===== config.mk =====
export PLATFORM = ihp-sg13g2
export DESIGN_NAME = frame_packer_3c1s_18x18
export DESIGN_NICKNAME = d
export VERILOG_FILES = /design/src/rtl/frame_packer_3c1s_18x18.sv
export SDC_FILE = /design/constraint.sdc
export NUM_CORES = 1
export LEC_CHECK = 0
export ABC_AREA = 1
export BUFFER_PORTS_ARGS = -buffer_cell sg13g2_buf_2
export CORE_UTILIZATION = 56
export DETAILED_ROUTE_END_ITERATION = 8
export GPL_TIMING_DRIVEN = 0
export PLACE_DENSITY = 0.91
export SKIP_CTS_REPAIR_TIMING = 1
export SYNTH_ARGS = -nofsm -noshare
export SYNTH_HDL_FRONTEND = slang
export SYNTH_SLANG_ARGS = --single-unit

===== constraint.sdc =====
create_clock -name clock -period 1.51 [get_ports clock]
set_input_delay 0.2265 -clock clock [delete_from_list [all_inputs] [get_ports clock]]
set_output_delay 0.2265 -clock clock [all_outputs]
set_load 0.1 [all_outputs]

===== src/rtl/frame_packer_3c1s_18x18.sv =====
// Packs WORD_W-bit words into a NUM_GROUPS-slot frame for the encoder array.
// A fill buffer collects words while a second register presents the previous frame.
module frame_packer_3c1s_18x18 #(
  parameter int WORD_W     = 11,
  parameter int NUM_GROUPS = 20,
  localparam int FRAME_W   = WORD_W * NUM_GROUPS,
  localparam int CNT_W     = $clog2(NUM_GROUPS + 1)
) (
  input  logic               clock,
  input  logic               rst_n,
  input  logic [WORD_W-1:0]  in_data,
  input  logic               in_valid,
  output logic               in_ready,
  input  logic               flush,
  output logic [FRAME_W-1:0] frame_out,
  output logic               frame_valid,
  input  logic               frame_ack,
  output logic [CNT_W-1:0]   frame_len,
  output logic [15:0]        stat_frames
);

  localparam logic [CNT_W-1:0] FULL = CNT_W'(NUM_GROUPS);

  typedef enum logic {
    S_FILL = 1'b0,
    S_HOLD = 1'b1
  } state_t;

  state_t             state_q;
  logic [FRAME_W-1:0] fill_q;
  logic [CNT_W-1:0]   cnt_q;
  logic [FRAME_W-1:0] frame_q;
  logic [CNT_W-1:0]   len_q;
  logic               vld_q;
  logic [15:0]        stat_q;

  logic               accept;
  logic               ack_evt;
  logic               slot_free;
  logic [CNT_W-1:0]   cnt_d;
  logic [FRAME_W-1:0] fill_d;

  // Buffer and count as they stand after this edge's accept, if any.
  always_comb begin
    accept    = in_valid && (state_q == S_FILL);
    ack_evt   = vld_q && frame_ack;
    slot_free = !vld_q || frame_ack;
    cnt_d     = cnt_q + CNT_W'(accept);
    fill_d    = fill_q;
    for (int k = 0; k < NUM_GROUPS; k++) begin
      if (accept && (cnt_q == CNT_W'(k))) begin
        fill_d[k*WORD_W +: WORD_W] = in_data;
      end
    end
  end

  always_ff @(posedge clock or negedge rst_n) begin
    if (!rst_n) begin
      state_q <= S_FILL;
      fill_q  <= '0;
      cnt_q   <= '0;
      frame_q <= '0;
      len_q   <= '0;
      vld_q   <= 1'b0;
      stat_q  <= '0;
    end else begin
      if (ack_evt) begin
        vld_q  <= 1'b0;
        stat_q <= stat_q + 16'd1;
      end
      case (state_q)
        S_FILL: begin
          fill_q <= fill_d;
          cnt_q  <= cnt_d;
          if ((cnt_d == FULL) || (flush && (cnt_d != '0))) begin
            state_q <= S_HOLD;
          end
        end
        S_HOLD: begin
          // A transfer on an ack edge overrides the clear above.
          if (slot_free) begin
            frame_q <= fill_q;
            len_q   <= cnt_q;
            vld_q   <= 1'b1;
            fill_q  <= '0;
            cnt_q   <= '0;
            state_q <= S_FILL;
          end
        end
        default: state_q <= S_FILL;
      endcase
    end
  end

  assign in_ready    = (state_q == S_FILL);
  assign frame_out   = frame_q;
  assign frame_valid = vld_q;
  assign frame_len   = len_q;
  assign stat_frames = stat_q;

endmodule


===== ihp-sg13g2_excerpts/config.mk =====
# Excerpt of ihp-sg13g2/config.mk
# The design's config.mk overrides what is set with ?=.
export DONT_USE_CELLS += \
sg13g2_lgcp_1 \
sg13g2_sighold \
sg13g2_slgcp_1 \
sg13g2_dfrbp_2
export IO_PLACER_V ?= Metal2
export IO_PLACER_H ?= Metal3
export MIN_ROUTING_LAYER    ?= Metal2
export MAX_ROUTING_LAYER    ?= Metal5

===== ihp-sg13g2_excerpts/tech.lef =====
# Excerpt of ihp-sg13g2/lef/sg13g2_tech.lef
LAYER Metal2
  TYPE ROUTING ;
  DIRECTION VERTICAL ;
  PITCH 0.48 ;
  WIDTH 0.20 ;
END Metal2
LAYER Metal3
  TYPE ROUTING ;
  DIRECTION HORIZONTAL ;
  PITCH 0.42 ;
  WIDTH 0.20 ;
END Metal3
LAYER Metal4
  TYPE ROUTING ;
  DIRECTION VERTICAL ;
  PITCH 0.48 ;
  WIDTH 0.20 ;
END Metal4
LAYER Metal5
  TYPE ROUTING ;
  DIRECTION HORIZONTAL ;
  PITCH 0.42 ;
  WIDTH 0.20 ;
END Metal5
# Excerpt of ihp-sg13g2/lef/sg13g2_stdcell.lef
SITE CoreSite
  CLASS CORE ;
  SIZE 0.48 BY 3.78 ;
END CoreSite

===== ihp-sg13g2_excerpts/setRC.tcl =====
# Excerpt of ihp-sg13g2/setRC.tcl
# Resistance in kohm and capacitance in pF, per um of wire. Final timing uses extracted values instead.
set_layer_rc -layer Metal2 -resistance 2.53519E-03 -capacitance 1.69121E-04
set_layer_rc -layer Metal3 -resistance 1.54329E-03 -capacitance 1.82832E-04
set_layer_rc -layer Metal4 -resistance 6.31424E-04 -capacitance 1.66454E-04
set_layer_rc -layer Metal5 -resistance 6.84051E-04 -capacitance 8.57431E-05
set_wire_rc -signal -resistance 2.07259E-03 -capacitance 1.73072E-04
set_wire_rc -clock -resistance 2.48603E-03 -capacitance 1.44812E-04

===== ihp-sg13g2_excerpts/cells.lib =====
/* Parts of the Liberty data used for synthesis and timing (excerpt, values as in the source).
   Cells: for some kinds of gate, the type with the most instances after synthesis of run 1. It also
   covers part of the worst setup path after synthesis of run 1. Delay tables are given for some
   arcs of that path. Of an arc's conditions, only those that set its delay on the path are kept.
   The other tables are samples, cut to their first index points. Everything else is left out. */
/* ihp-sg13g2/lib/sg13g2_stdcell_typ_1p20V_25C.lib */
library (sg13g2_stdcell_typ_1p20V_25C) {
  delay_model : table_lookup;
  capacitive_load_unit (1,pf);
  leakage_power_unit : "1pW";
  time_unit : "1ns";
  voltage_unit : "1V";
  nom_temperature : 25;
  nom_voltage : 1.2;
  operating_conditions (sg13g2_stdcell_typ_1p20V_25C) {
    process : 1;
    temperature : 25;
    voltage : 1.2;
  }
  lu_table_template (TIMING_DELAY_7x7ds1) {
    variable_1 : input_net_transition;
    variable_2 : total_output_net_capacitance;
  }
  power_lut_template (passive_POWER_7x1ds1) {
    variable_1 : input_transition_time;
  }
  cell (sg13g2_dfrbpq_1) {
    area : 48.9888;
    cell_leakage_power : 510.516;
    pin (Q) {
      direction : "output";
      function : "IQ";
      timing () {
        related_pin : "CLK";
        timing_sense : non_unate;
        timing_type : rising_edge;
        cell_rise (TIMING_DELAY_7x7ds1) {
          index_1 ("0.0186, 0.0966, 0.174, 0.3294, 0.6408, 1.263, 2.5074");
          index_2 ("0.001, 0.0234, 0.039, 0.0648, 0.108, 0.18, 0.3");
          values ( \
            "0.156312, 0.221556, 0.264872, 0.336742, 0.456284, 0.655461, 0.98727", \
            "0.193883, 0.259702, 0.303134, 0.374646, 0.494267, 0.693571, 1.02603", \
            "0.219552, 0.28525, 0.328671, 0.400172, 0.519756, 0.718981, 1.05283", \
            "0.258003, 0.323679, 0.367198, 0.438686, 0.558207, 0.75734, 1.0894", \
            "0.313349, 0.378983, 0.422406, 0.494019, 0.613563, 0.812697, 1.14462", \
            "0.389671, 0.455303, 0.498808, 0.570266, 0.689911, 0.889149, 1.22102", \
            "0.492522, 0.55849, 0.601935, 0.673454, 0.793027, 0.992345, 1.32417" \
          );
        }
      }
    }
    pin (CLK) {
      direction : "input";
      capacitance : 0.00276968;
      internal_power () {
        rise_power (passive_POWER_7x1ds1) {
          index_1 ("0.0186, 0.0966");
          values ( \
            "0.0110468, 0.0106605" \
          );
        }
      }
    }
    pin (D) {
      direction : "input";
      capacitance : 0.00141962;
    }
    pin (RESET_B) {
      direction : "input";
      capacitance : 0.00508666;
    }
    ff (IQ,IQN) {
      clear : "RESET_B'";
      clocked_on : "CLK";
      next_state : "D";
    }
  }
  cell (sg13g2_inv_1) {
    area : 5.4432;
    cell_leakage_power : 63.0032;
    pin (Y) {
      direction : "output";
      function : "!(A)";
    }
    pin (A) {
      direction : "input";
      capacitance : 0.00286745;
    }
  }
  cell (sg13g2_nand2_1) {
    area : 7.2576;
    cell_leakage_power : 81.2456;
    pin (Y) {
      direction : "output";
      function : "!(A*B)";
    }
    pin (A) {
      direction : "input";
      capacitance : 0.00288593;
    }
    pin (B) {
      direction : "input";
      capacitance : 0.00297812;
    }
  }
  cell (sg13g2_nand2_2) {
    area : 10.8864;
    pin (Y) {
      direction : "output";
      function : "!(A*B)";
      timing () {
        related_pin : "B";
        timing_sense : negative_unate;
        timing_type : combinational;
        cell_fall (TIMING_DELAY_7x7ds1) {
          index_1 ("0.0186, 0.0966, 0.174, 0.3294, 0.6408, 1.263, 2.5074");
          index_2 ("0.001, 0.0468, 0.078, 0.1296, 0.216, 0.36, 0.6");
          values ( \
            "0.0335398, 0.133185, 0.199677, 0.309473, 0.493418, 0.799786, 1.31017", \
            "0.0573555, 0.170153, 0.237361, 0.347459, 0.53152, 0.838136, 1.34871", \
            "0.0707263, 0.201703, 0.271956, 0.383336, 0.567648, 0.874229, 1.38559", \
            "0.0874377, 0.253501, 0.332187, 0.450887, 0.638709, 0.946017, 1.45676", \
            "0.109149, 0.33448, 0.431088, 0.567201, 0.771483, 1.08904, 1.60204", \
            "0.141235, 0.454795, 0.580609, 0.752435, 0.993675, 1.34648, 1.8855", \
            "0.190172, 0.620193, 0.797667, 1.02807, 1.33693, 1.76615, 2.37824" \
          );
        }
      }
    }
    pin (A) {
      direction : "input";
      capacitance : 0.00559162;
    }
    pin (B) {
      direction : "input";
      capacitance : 0.00571313;
    }
  }
  cell (sg13g2_o21ai_1) {
    area : 9.072;
    cell_leakage_power : 126.64;
    pin (Y) {
      direction : "output";
      function : "!((A1+A2)*B1)";
    }
    pin (A1) {
      direction : "input";
      capacitance : 0.00337155;
    }
    pin (A2) {
      direction : "input";
      capacitance : 0.0033406;
    }
    pin (B1) {
      direction : "input";
      capacitance : 0.00320963;
    }
  }
  cell (sg13g2_xnor2_1) {
    area : 14.5152;
    pin (Y) {
      direction : "output";
      function : "!(A^B)";
      timing () {
        related_pin : "B";
        timing_sense : positive_unate;
        timing_type : combinational;
        when : "A";
        cell_fall (TIMING_DELAY_7x7ds1) {
          index_1 ("0.0186, 0.0966, 0.174, 0.3294, 0.6408, 1.263, 2.5074");
          index_2 ("0.001, 0.0234, 0.039, 0.0648, 0.108, 0.18, 0.3");
          values ( \
            "0.0719399, 0.16319, 0.226812, 0.332832, 0.510714, 0.807499, 1.30246", \
            "0.103958, 0.197621, 0.261463, 0.36738, 0.544958, 0.841922, 1.3369", \
            "0.124748, 0.219568, 0.283388, 0.389361, 0.566959, 0.863857, 1.35867", \
            "0.154555, 0.252014, 0.315671, 0.421833, 0.598694, 0.895938, 1.39053", \
            "0.19492, 0.296388, 0.360298, 0.466335, 0.643191, 0.939194, 1.43381", \
            "0.244924, 0.354675, 0.419307, 0.524735, 0.701758, 0.997893, 1.49123", \
            "0.304219, 0.432399, 0.497355, 0.60497, 0.782212, 1.07803, 1.5721" \
          );
        }
      }
    }
    pin (A) {
      direction : "input";
      capacitance : 0.00562179;
    }
    pin (B) {
      direction : "input";
      capacitance : 0.00508831;
    }
  }
}

Cells and area after synthesis of run 1, for the excerpt's cell types

Instances and area:

| cell type                     | number | area (um2) |
|---|---|---|
| dfrbpq_1                      | 468    | 22926.8 |
| nand2_1                       | 241    | 1749.1 |
| o21ai_1                       | 225    | 2041.2 |
| inv_1                         | 165    | 898.1 |
| xnor2_1                       | 12     | 174.2 |
| nand2_2                       | 3      | 32.7 |
| types not in the excerpt (19) | 535    | 5450.5 |
| total                         | 1649   | 33272.5 |

Worst setup path after synthesis of run 1, arc by arc

No wires, ideal clock.

Kind: register to register
Launch clock arrival: 0.0000 ns

Arc by arc:

| cell type | timing arc | edges        | input slew (ns) | fanout | load capacitance (pF) | arc delay (ns) | output arrival (ns) |
|---|---|---|---|---|---|---|---|
| dfrbpq_1  | CLK -> Q   | rise -> rise | 0.0000          | 5      | 0.1180                | 0.4748         | 0.4748 |
| nand2_2   | B -> Y     | rise -> fall | 0.4824          | 1      | 0.0054                | 0.1169         | 0.5917 |
| nor3_2    | C -> Y     | fall -> rise | 0.0880          | 2      | 0.0058                | 0.0893         | 0.6809 |
| nand4_1   | A -> Y     | rise -> fall | 0.0831          | 3      | 0.0127                | 0.1754         | 0.8564 |
| nor3_2    | C -> Y     | fall -> rise | 0.2264          | 4      | 0.0140                | 0.1594         | 1.0158 |
| nand3_1   | A -> Y     | rise -> fall | 0.1496          | 4      | 0.0159                | 0.1871         | 1.2029 |
| nor3_2    | C -> Y     | fall -> rise | 0.2046          | 4      | 0.0140                | 0.1548         | 1.3577 |
| nand3_1   | A -> Y     | rise -> fall | 0.1462          | 1      | 0.0051                | 0.1088         | 1.4665 |
| xnor2_1   | B -> Y     | fall -> fall | 0.1206          | 1      | 0.0014                | 0.1122         | 1.5787 |

Arrival: 1.5787 ns
Required time: 1.3728 ns
Path slack: -0.2059 ns

==> metrics, run 1 <==
status complete, but fails checks; failing checks max-fanout violations, negative setup slack; wire length per cell approximately 37 um; Clock Latency Late Sink between 0.3 and 0.4 ns; clock sinks 468; Netlist cell types 25; Area growth, synth to finish 24.81%; Setup TNS Final -0.04799 ns; Routed Wire Length between 80000 and 90000 um; TritonCTS clock tree done; Clock power frac 19.6%; number of vias per cell 6.652; Layout fillers between 2k and 2.5k; xor/xnor share of the synthesized area less than 1%; HP Class in2reg; power density cells about 1400 nW/um^2; Int Power between 30000 and 40000 uW; RSZ-0062 raised after global routing true; Cells after Synth approximately 1.6k; antenna-violating nets left 0; combinational cell fraction of total power a little over a third; Synth Cell Area 33270 um^2; Compound-Gate Fraction of Synth Area between 10% and 20%; height of the die around 280 um; Max Slew Vio Count 0; Antenna diodes 0; vias in the first global route about 14k; sw frac 36.83%; min cycle time layout about 1.5 ns; number of setup violations in the final report 2; main combinational cell family by area after synthesis compound AO/OA/AOI/OAI gates; worst slew pin tran about 0.33 ns; post-synthesis sequential area ratio between 60 and 70%; leading area contributor after synthesis dfrbpq_1; Commonest cells post-synth 468 x dfrbpq_1, 241 x nand2_1, 225 x o21ai_1; drc violations 0; total grt overflow 0; max cap viols 0; GRT Util Overall around an eighth; simple logic cell fraction of the synthesized area under 10%; DP HPWL 58620 um; Hold Fails Final Rpt 0; crit path DAT about 1.8 ns; # rows 64; first-pass GRT wire length between 100000 and 150000 um; share of power burned in registers around 44%; largest net degree at the start of global routing 17; Final Cell Area 41530 um^2; syn nets 1665; fin util approximately 70%; vias 14.62k; mux contribution to synthesized area 5.617%; Total Power 58850 uW; core area ~60000 um^2; CP Capture Type register; share of cells above drive strength 1 a little under a quarter; Leak 1.471 uW; Net Switching ~22000 uW; critical path launch point type register; Hold WS around 0.078 ns; Req. time, crit path 1.78 ns; Detailed Routing Iterations Pass 1 5; Die ar. about 80000 um^2; worst setup margin -0.02423 ns; pins over their fanout limit 1; top cell type's share of synthesized area around 69%; n_taps 0; Setup CP Type reg2reg; total CTS buffers 76; I/O Buffers 258; FMAX 651.8 MHz; IO Count approximately 260; synth warn 1; Iter 0 DRT Violations 1125; Synth area leaders dfrbpq_1 69%, o21ai_1 6.1%, mux2_1 5.6%; top_reg_cell synth dfrbpq_1; Final Skew roughly 0.010 ns; final period utilization 101.6%; Mapped Avg Cell Area a little over 20 um^2; Initial Util a little under three fifths; worst relative slew slack slightly below 90%; clock transition at the registers of the reported paths ~0.030 ns; most frequent cell after synthesis dfrbpq_1; worst ir drop on vdd approximately 22 mV; Final nets between 2k and 2.5k; Crit Path Max Fanout 4; Yosys reg bits 468; DP Area 36900 um^2; GP Congestion approximately 0.53; Die W ~280 um; CTS H-Tree Depth 4; initial antenna violation count 0; Root Driver buf_8; Bufs on Longest Clock Path 3
[kinds of logic (layout without fill, tap and decap cells)]
kind of cell | after synthesis | in the layout
XOR/XNOR | 14 | 14
buffers and inverters | 270 | 819
AND/OR/NAND/NOR | 428 | 428
AO/OA/AOI/OAI | 366 | 366
multiplexers | 103 | 103
flip-flops | 468 | 468
[layer usage]
metal   GRT usage, %  part of all wire, %  wire [um]  vias up
Metal5             0                 0.10         82        -
Metal4         1.032                  6.4       5181       14
Metal3         19.67                   42      34180      684
Metal2         32.92                   51      41290     7104
Metal1             -                    -          -     6820
[layout make-up]
type | instances | area, um^2 | share of cell area [%]
flip-flops and latches | 468 | 22940 | 55.24
multi-input cells | 911 | 8778 | 21.14
repair buffers | 476 | 4378 | 10.54
clock buffers | 81 | 3652 | 8.795
inverters | 169 | 947.1 | 2.281
plain buffers | 92 | 820.1 | 1.975
clock inverters | 1 | 10.89 | 0.02622
[final timing paths]
| check | start | end | slack (ns) | cells past startpoint |
|---|---|---|---|---|
| setup / recovery | stat_frames[1] | stat_frames[15] | -0.02 | 8 |
| hold / removal | flush | state_q | 0.08 | 3 |
| setup reg to reg | stat_frames[1] | stat_frames[15] | -0.02 | 8 |
| hold reg to reg | stat_frames[15] | stat_frames[15] | 0.29 | 1 |
| max in group asynchronous | rst_n | frame_out[125] | 0.08 | 7 |
| min in group asynchronous | rst_n | frame_out[79] | 0.46 | 3 |
[critical path, stage by stage (launching register included)]
cell and delay (ns):
dfrbpq_2 0.20, nand2_2 0.06, nor3_2 0.10, nand4_1 0.22
nor3_2 0.18, nand3_1 0.22, nor3_2 0.17, nand3_1 0.14
xnor2_1 0.11
[power by group through the flow]
stage / logic (uW) / registers [uW] / clock network (uW)
floorplan: 5490 / 34700 / 0
global placement: 18900 / 26100 / 0
finish: 21300 / 26000 / 11500
global route: 22300 / 26300 / 12000
CTS: 20300 / 25900 / 11500
detailed placement: 20000 / 26000 / 0
[cell usage in the layout, fill, tap and decap left out]
cell type	instances
nor3_2	5
buf_4	27
inv_2	9
dfrbpq_1	461
buf_1	200
nor4_2	1
nor2b_1	11
nand2b_1	3
mux2_1	103
xnor2_1	12
buf_16	80
nand3b_1	2
inv_1	158
a21oi_1	128
a21o_1	4
buf_8	19
a21oi_2	6
dfrbpq_2	7
nand4_1	3
nor3_1	2
xor2_1	2
nand2_1	231
a21o_2	3
nand2_2	13
nand3_1	6
nor2_2	13
buf_2	323
nor2_1	138
inv_4	3
o21ai_1	225
[registers in the layout, summed over array words and instances, names as in the netlist]
| register | cells |
|---|---|
| frame_valid | 1 |
| stat_frames | 16 |
| fill_q | 220 |
| cnt_q | 5 |
| frame_out | 220 |
| frame_len | 5 |
| state_q | 1 |
[metrics by stage]
| step | setup WS, ns | std cells |
|---|---|---|
| global route | -0.1421 | 2198 |
| global placement | -4.296 | 1907 |
| CTS | -0.8945 | 2165 |
| finish | -0.02423 | 2198 |
| floorplan | -0.01887 | 1649 |
| detailed placement | -0.7741 | 2083 |
(Power assumes the default switching activity.)
==> run 2, diff against run 1 <==
Settings changed: BUFFER_PORTS_ARGS -buffer_cell sg13g2_buf_2 to unset, CORE_UTILIZATION 56 to 61, DONT_BUFFER_PORTS set to 1.
==> run 2 against run 1 <==
  * The flow finishes with violations (negative hold slack, max-fanout violations, negative setup slack)
  * Die area is 7.2% lower
  * Register-to-register slack worse by 0.19 ns
  * Power is 1.1% higher
  * Sequential power is 38% higher
  * Clock skew hardly changed
  * Combinational power is 45% lower
  * Largest cell class unchanged
  * Largest power group unchanged
==> metrics, run 2 (synthesis gave the netlist of run 1 again) <==
min cycle time layout 1.723 ns (was 1.534 ns); Routed Wire Length 80020 um (was 80730 um); wire length per cell 42.27 um (was 36.73 um); Final nets 1905 (was 2210); CTS H-Tree Depth 4 (unchanged); Leak 1.244 uW (was 1.471 uW); Req. time, crit path 1.76 ns (was 1.78 ns); most common cell after layout, fill and taps aside dfrbpq_1 (unchanged); core area 53790 um^2 (was 58870 um^2); total grt overflow 0 (unchanged); max cap viols 0 (unchanged); initial antenna violation count 0 (unchanged); worst setup margin -0.2133 ns (was -0.02423 ns); IO Count 259 (unchanged); Setup CP Type reg2reg (unchanged); Crit Path Max Fanout 5 (was 4); most frequent cells in the layout 460 x dfrbpq_1, 225 x o21ai_1, 204 x nand2_1, 157 x inv_1, 113 x a21oi_1 (was 461 x dfrbpq_1, 323 x buf_2, 231 x nand2_1, 225 x o21ai_1, 200 x buf_1); antenna-violating nets left 0 (unchanged); GRT Util Overall 12.94% (was 13.05%); failing checks negative hold slack, max-fanout violations, negative setup slack (was max-fanout violations, negative setup slack); vias 13.67k (was 14.62k); Final Cell Area 40790 um^2 (was 41530 um^2); vias in the first global route 12.75k (was 14.27k); register area 22940 um^2 (about the same); Setup WS pre-CTS -0.6719 ns (was -0.7741 ns); drc violations 0 (unchanged); critical path launch point type register (unchanged); Area growth, synth to finish 22.60% (was 24.81%); Iter 0 DRT Violations 1185 (was 1125); clock sinks 468 (unchanged); Initial Util 61.86% (was 56.52%); Final Skew 0.01014 ns (was 0.01035 ns); Detailed Routing Iterations Pass 1 5 (unchanged); crit path DAT 1.98 ns (was 1.81 ns); share of cells above drive strength 1 20.34% (was 23.16%); DP HPWL 50310 um (was 58620 um); FMAX 580.3 MHz (was 651.8 MHz); worst ir drop on vdd 14.60 mV (was 21.54 mV); status complete, but fails checks (unchanged); Root Driver buf_8 (unchanged); worst slew pin tran 0.8979 ns (was 0.3276 ns); Die W 268.6 um (was 278.8 um); DP Area 33970 um^2 (was 36900 um^2); Clock Latency Late Sink 0.40 ns (was 0.39 ns); RSZ-0062 raised after global routing true (unchanged); Bufs on Longest Clock Path 3 (unchanged); power density cells 1458 nW/um^2 (was 1417 nW/um^2); HP Class in2async (was in2reg); pins over their fanout limit 1 (unchanged); Max Slew Vio Count 0 (unchanged); GP Congestion 0.5323 (was 0.5258); # rows 61 (was 64); largest net degree at the start of global routing 469 (was 17); worst relative slew slack 64.19% (was 86.94%); Antenna diodes 0 (unchanged); total CTS buffers 76 (unchanged); n_taps 0 (unchanged); Hold Fails Final Rpt 3 (was 0); CP Capture Type register (unchanged); number of vias per cell 7.223 (was 6.652); first-pass GRT wire length 106100 um (was 115500 um); area of the multi-input gates 9103 um^2 (was 8778 um^2); final period utilization 114.1% (was 101.6%); clock transition at the registers of the reported paths 0.02 ns (was 0.03 ns); height of the die 268.6 um (was 278.8 um); Hold WS -0.01274 ns (was 0.07757 ns); Die ar. 72120 um^2 (was 77700 um^2); Layout fillers 1754 (was 2263); I/O Buffers 0 (was 258); number of setup violations in the final report 84 (was 2); TritonCTS clock tree done (unchanged)
[run 2: cell count changes in the layout (fill, tap and decap cells not counted), moves of 35 or more]
cell,previous run,this run
buf_1,200,96
buf_2,323,41
buf_8,19,65
nor2_1,138,103
nor2_2,13,48
[run 2: area by class of cell]
cell class / count / area share, %
multi-input combinational: 911 / 22.31
timing repair buffer: 171 / 6.698
inverter: 169 / 2.393
clock inverter: 1 / 0.02669
clock buffer: 81 / 8.953
buffer: 92 / 3.376
sequential: 468 / 56.24
[run 2: worst paths after layout]
kind                                     start               to  slack, ns  cells after the start
min in group clock                  in_data[2]      fill_q[123]       0.02                      2
worst min register to register     fill_q[185]      fill_q[185]       0.29                      2
worst max register to register  stat_frames[1]  stat_frames[15]      -0.21                      8
max in group asynchronous                rst_n      fill_q[201]       0.89                      0
worst min-delay path                     rst_n   frame_out[147]      -0.01                      0
worst max-delay path            stat_frames[1]  stat_frames[15]      -0.21                      8
[run 2: critical path, cell delays in order, from the launching register on]
cell and delay (ns):
dfrbpq_2 0.35, nand2_2 0.10, nor3_2 0.10, nand4_1 0.19
nor3_2 0.18, nand3_1 0.22, nor3_2 0.19, nand3_1 0.13
xnor2_1 0.13
[run 2: report_power, final]
part | internal, uW | switching (uW)
registers | 24100 | 11800
logic | 5650 | 6190
clock network | 7750 | 3920
total | 37500 | 21900
[run 2: stage by stage]
stage	hold WS [ns]	cells	total power [uW]	TNS [ns]	util, %
4_1_cts	-0.07893	1825	55650	-136.89	69.96
6_report	-0.01274	1893	59480	-2.287	75.84
3_5_place_dp	0.2809	1743	43910	-118.63	63.15
3_3_place_gp	0.2779	1649	42740	-41.29	61.88
2_1_floorplan	0.2674	1649	40150	-0.01887	-
5_1_grt	0.003277	1893	61170	-8.945	75.84
[run 2: layer usage]
metal / GRT usage, % / vias to the layer above / wire (um)
Metal1: - / 6224 / -
Metal3: 19.47 / 653 / 33290
Metal4: 0.7853 / 15 / 5953
Metal2: 32.88 / 6782 / 40620
Metal5: 0.06189 / - / 156
==> run 3, diff against run 2 <==
Settings changed: ABC_AREA 1 to unset, PLACE_DENSITY 0.91 to 0.82.
==> run 3 against run 2 <==
  * Final area increased by 3.3%
  * Wire length decreased by 6.2%
  * Largest cell class unchanged
  * First-iteration DRC count decreased by 30%
  * Maximum frequency increased by 5.8%
  * The run ends with max-fanout violations, negative setup slack unresolved
  * Sequential share of layout area decreased by 1.8 points
  * Register-to-register slack improved by 0.09 ns
  * Via count decreased by 9.9%
==> metrics, run 3 <==
status complete, but fails checks (unchanged); failing checks max-fanout violations, negative setup slack (was negative hold slack, max-fanout violations, negative setup slack); syn nets 1443 (was 1665); # rows 62 (was 61); most common cell after layout, fill and taps aside dfrbpq_1 (unchanged); final period utilization 107.9% (was 114.1%); Req. time, crit path 1.75 ns (was 1.76 ns); worst ir drop on vdd 14.38 mV (was 14.60 mV); synth warn 1 (unchanged); power density cells 1075 nW/um^2 (was 1458 nW/um^2); vias in the first global route 12.41k (was 12.75k); Metal2 wire length 37420 um (was 40620 um); Iter 0 DRT Violations 825 (was 1185); Clock Latency Late Sink 0.39 ns (was 0.40 ns); antenna-violating nets left 0 (unchanged); Netlist cell types 33 (was 25); Routed Wire Length 75040 um (was 80020 um); Commonest cells post-synth 468 x dfrbpq_1, 247 x mux2_1, 203 x o21ai_1 (was 468 x dfrbpq_1, 241 x nand2_1, 225 x o21ai_1); IO Count 259 (unchanged); Leak 1.314 uW (was 1.244 uW); total CTS buffers 76 (unchanged); worst setup margin -0.1191 ns (was -0.2133 ns); clock transition at the registers of the reported paths 0.02 ns (about the same); Hold Fails Final Rpt 0 (was 3); most frequent cells in the layout 461 x dfrbpq_1, 247 x mux2_1, 203 x o21ai_1, 165 x nand3_1, 127 x buf_16 (was 460 x dfrbpq_1, 225 x o21ai_1, 204 x nand2_1, 157 x inv_1, 113 x a21oi_1); max layer used Metal4 (was Metal5); DR WL Metal4 3027 um (was 5953 um); min cycle time layout 1.629 ns (was 1.723 ns); vias 12.33k (was 13.67k); FMAX 613.8 MHz (was 580.3 MHz); CP dominant cell by count buf_16 (was nor3_2); GP Congestion 0.5441 (was 0.5323); worst relative slew slack 37.49% (was 64.19%); drc violations 0 (unchanged); most frequent cell after synthesis dfrbpq_1 (unchanged); post-synthesis sequential area ratio 65.56% (was 68.91%); Total Power 45290 uW (was 59480 uW); Mapped Avg Cell Area 24.51 um^2 (was 20.18 um^2); GRT Util Overall 12.20% (was 12.94%); CP top delay family buffers and inverters (was simple AND/OR/NAND/NOR gates); Crit Path Max Fanout 8 (was 5); Max Slew Vio Count 0 (unchanged); wire length per cell 44.85 um (was 42.27 um); Antenna diodes 0 (unchanged); Synth Cell Area 34970 um^2 (was 33270 um^2); height of the die 274.4 um (was 268.6 um); fin util 75.24% (was 75.84%); Bufs on Longest Clock Path 3 (unchanged); total grt overflow 0 (unchanged); CP Capture Type register (unchanged); top cell type's share of synthesized area 65.56% (was 68.91%); share of cells above drive strength 1 19.55% (was 20.34%); Area growth, synth to finish 20.52% (was 22.60%); first-pass GRT wire length 104800 um (was 106100 um); Initial Util 62.43% (was 61.86%); n_taps 0 (unchanged); HP Class in2async (unchanged); Setup TNS Final -10.67 ns (was -2.287 ns); RSZ-0062 raised after global routing true (unchanged); Synth area leaders dfrbpq_1 66%, mux2_1 13%, o21ai_1 5.3% (was dfrbpq_1 69%, o21ai_1 6.1%, mux2_1 5.6%); leading area contributor after synthesis dfrbpq_1 (unchanged); Detailed Routing Iterations Pass 1 5 (unchanged); TritonCTS clock tree done (unchanged); CP cell instances nor2b_2 -> buf_8 -> nand2b_1 -> buf_8 -> buf_16 -> buf_16 -> buf_16 -> buf_16 -> buf_16 -> buf_16 -> nand3_1 -> o21ai_1 (was nand2_2 -> nor3_2 -> nand4_1 -> nor3_2 -> nand3_1 -> nor3_2 -> nand3_1 -> xnor2_1); Final Skew 0.009939 ns (was 0.01014 ns); max cap viols 0 (unchanged); top_reg_cell synth dfrbpq_1 (unchanged); pins over their fanout limit 1 (unchanged); crit path buf inv count 8 (was 0); clock sinks 468 (unchanged); crit path DAT 1.87 ns (was 1.98 ns); DR WL Metal3 34590 um (was 33290 um); Hold WS 0.01854 ns (was -0.01274 ns); DP HPWL 52680 um (was 50310 um); Final nets 1685 (was 1905); critical path launch point type register (unchanged); initial antenna violation count 0 (unchanged); worst slew pin tran 1.567 ns (was 0.8979 ns); Cells after Synth 1427 (was 1649); Die W 274.4 um (was 268.6 um); Root Driver buf_8 (unchanged); Setup CP Type reg2reg (unchanged); Die ar. 75320 um^2 (was 72120 um^2); crit-path max cell delay 0.36 ns (was 0.35 ns); number of vias per cell 7.368 (was 7.223); slowest CP cell dfrbpq_2 (unchanged); CTS H-Tree Depth 4 (unchanged); core area 56020 um^2 (was 53790 um^2); largest net degree at the start of global routing 469 (unchanged); I/O Buffers 0 (unchanged); Yosys reg bits 468 (unchanged); number of setup violations in the final report 198 (was 84)
[run 3: cell types whose count changed in the layout (fill, tap and decap cells not counted), sizes merged, moves of 17 or more]
cell	change
nand4	+17
mux2	+144
a21oi	-130
buf	+26
nand2	-133
o21ai	-22
nand3	+159
inv	-166
nor2	-147
[run 3: worst paths after layout]
| check | cells after the start | to | startpoint | slack [ns] |
|---|---|---|---|---|
| worst max-delay path | 12 | fill_q[9] | frame_valid | -0.12 |
| worst min-delay path | 0 | frame_out[126] | rst_n | 0.02 |
| worst max register to register | 12 | fill_q[9] | frame_valid | -0.12 |
| worst min register to register | 2 | fill_q[48] | fill_q[48] | 0.29 |
| max in group asynchronous | 0 | frame_len[1] | rst_n | 0.44 |
| min in group clock | 4 | state_q | flush | 0.06 |
[run 3: cells by family (layout without fill, tap and decap cells)]
kind of cell              Yosys count  in the layout  synth area share, %
xor gates and xnor gates           20             20               0.8301
and+or+nand+nor                   351            351                9.058
muxes                             247            247                12.81
buffers and inverters             133            379                6.340
DFF                               468            468                65.56
AOI/OAI and AO/OA                 208            208                5.401
[run 3: power by group]
| group | switching (uW) | total [uW] | internal, uW |
|---|---|---|---|
| clock | 3740 | 11500 | 7740 |
| combinational | 4020 | 10100 | 6030 |
| sequential | 4270 | 23700 | 19500 |
| total | 12000 | 45300 | 33300 |
[run 3: per-layer routing]
metal   up-vias  track usage [%]
Metal1     5870                -
Metal2     6076            28.34
Metal3      380            20.41
Metal4        0           0.8770
Metal5        -                0
[run 3: cell type report]
| class | instances | area [um^2] |
|---|---|---|
| inverters | 3 | 18.14 |
| clock buffers | 81 | 3652 |
| multi-input cells | 826 | 9874 |
| fillers | 1862 | 13870 |
| flip-flops and latches | 468 | 22940 |
| plain buffers | 128 | 2604 |
| clock inverters | 1 | 10.89 |
| repair buffers | 166 | 3052 |
[run 3: through the flow]
| stage | cell area [um^2] | std cells | setup WS (ns) |
|---|---|---|---|
| after floorplan | 34970 | 1427 | 0.06091 |
| after global placement | 34970 | 1427 | -0.1860 |
| after detailed placement | 35760 | 1536 | -1.466 |
| after CTS | 39430 | 1618 | -1.484 |
| after global routing | 42150 | 1673 | -0.2070 |
| final | 42150 | 1673 | -0.1191 |
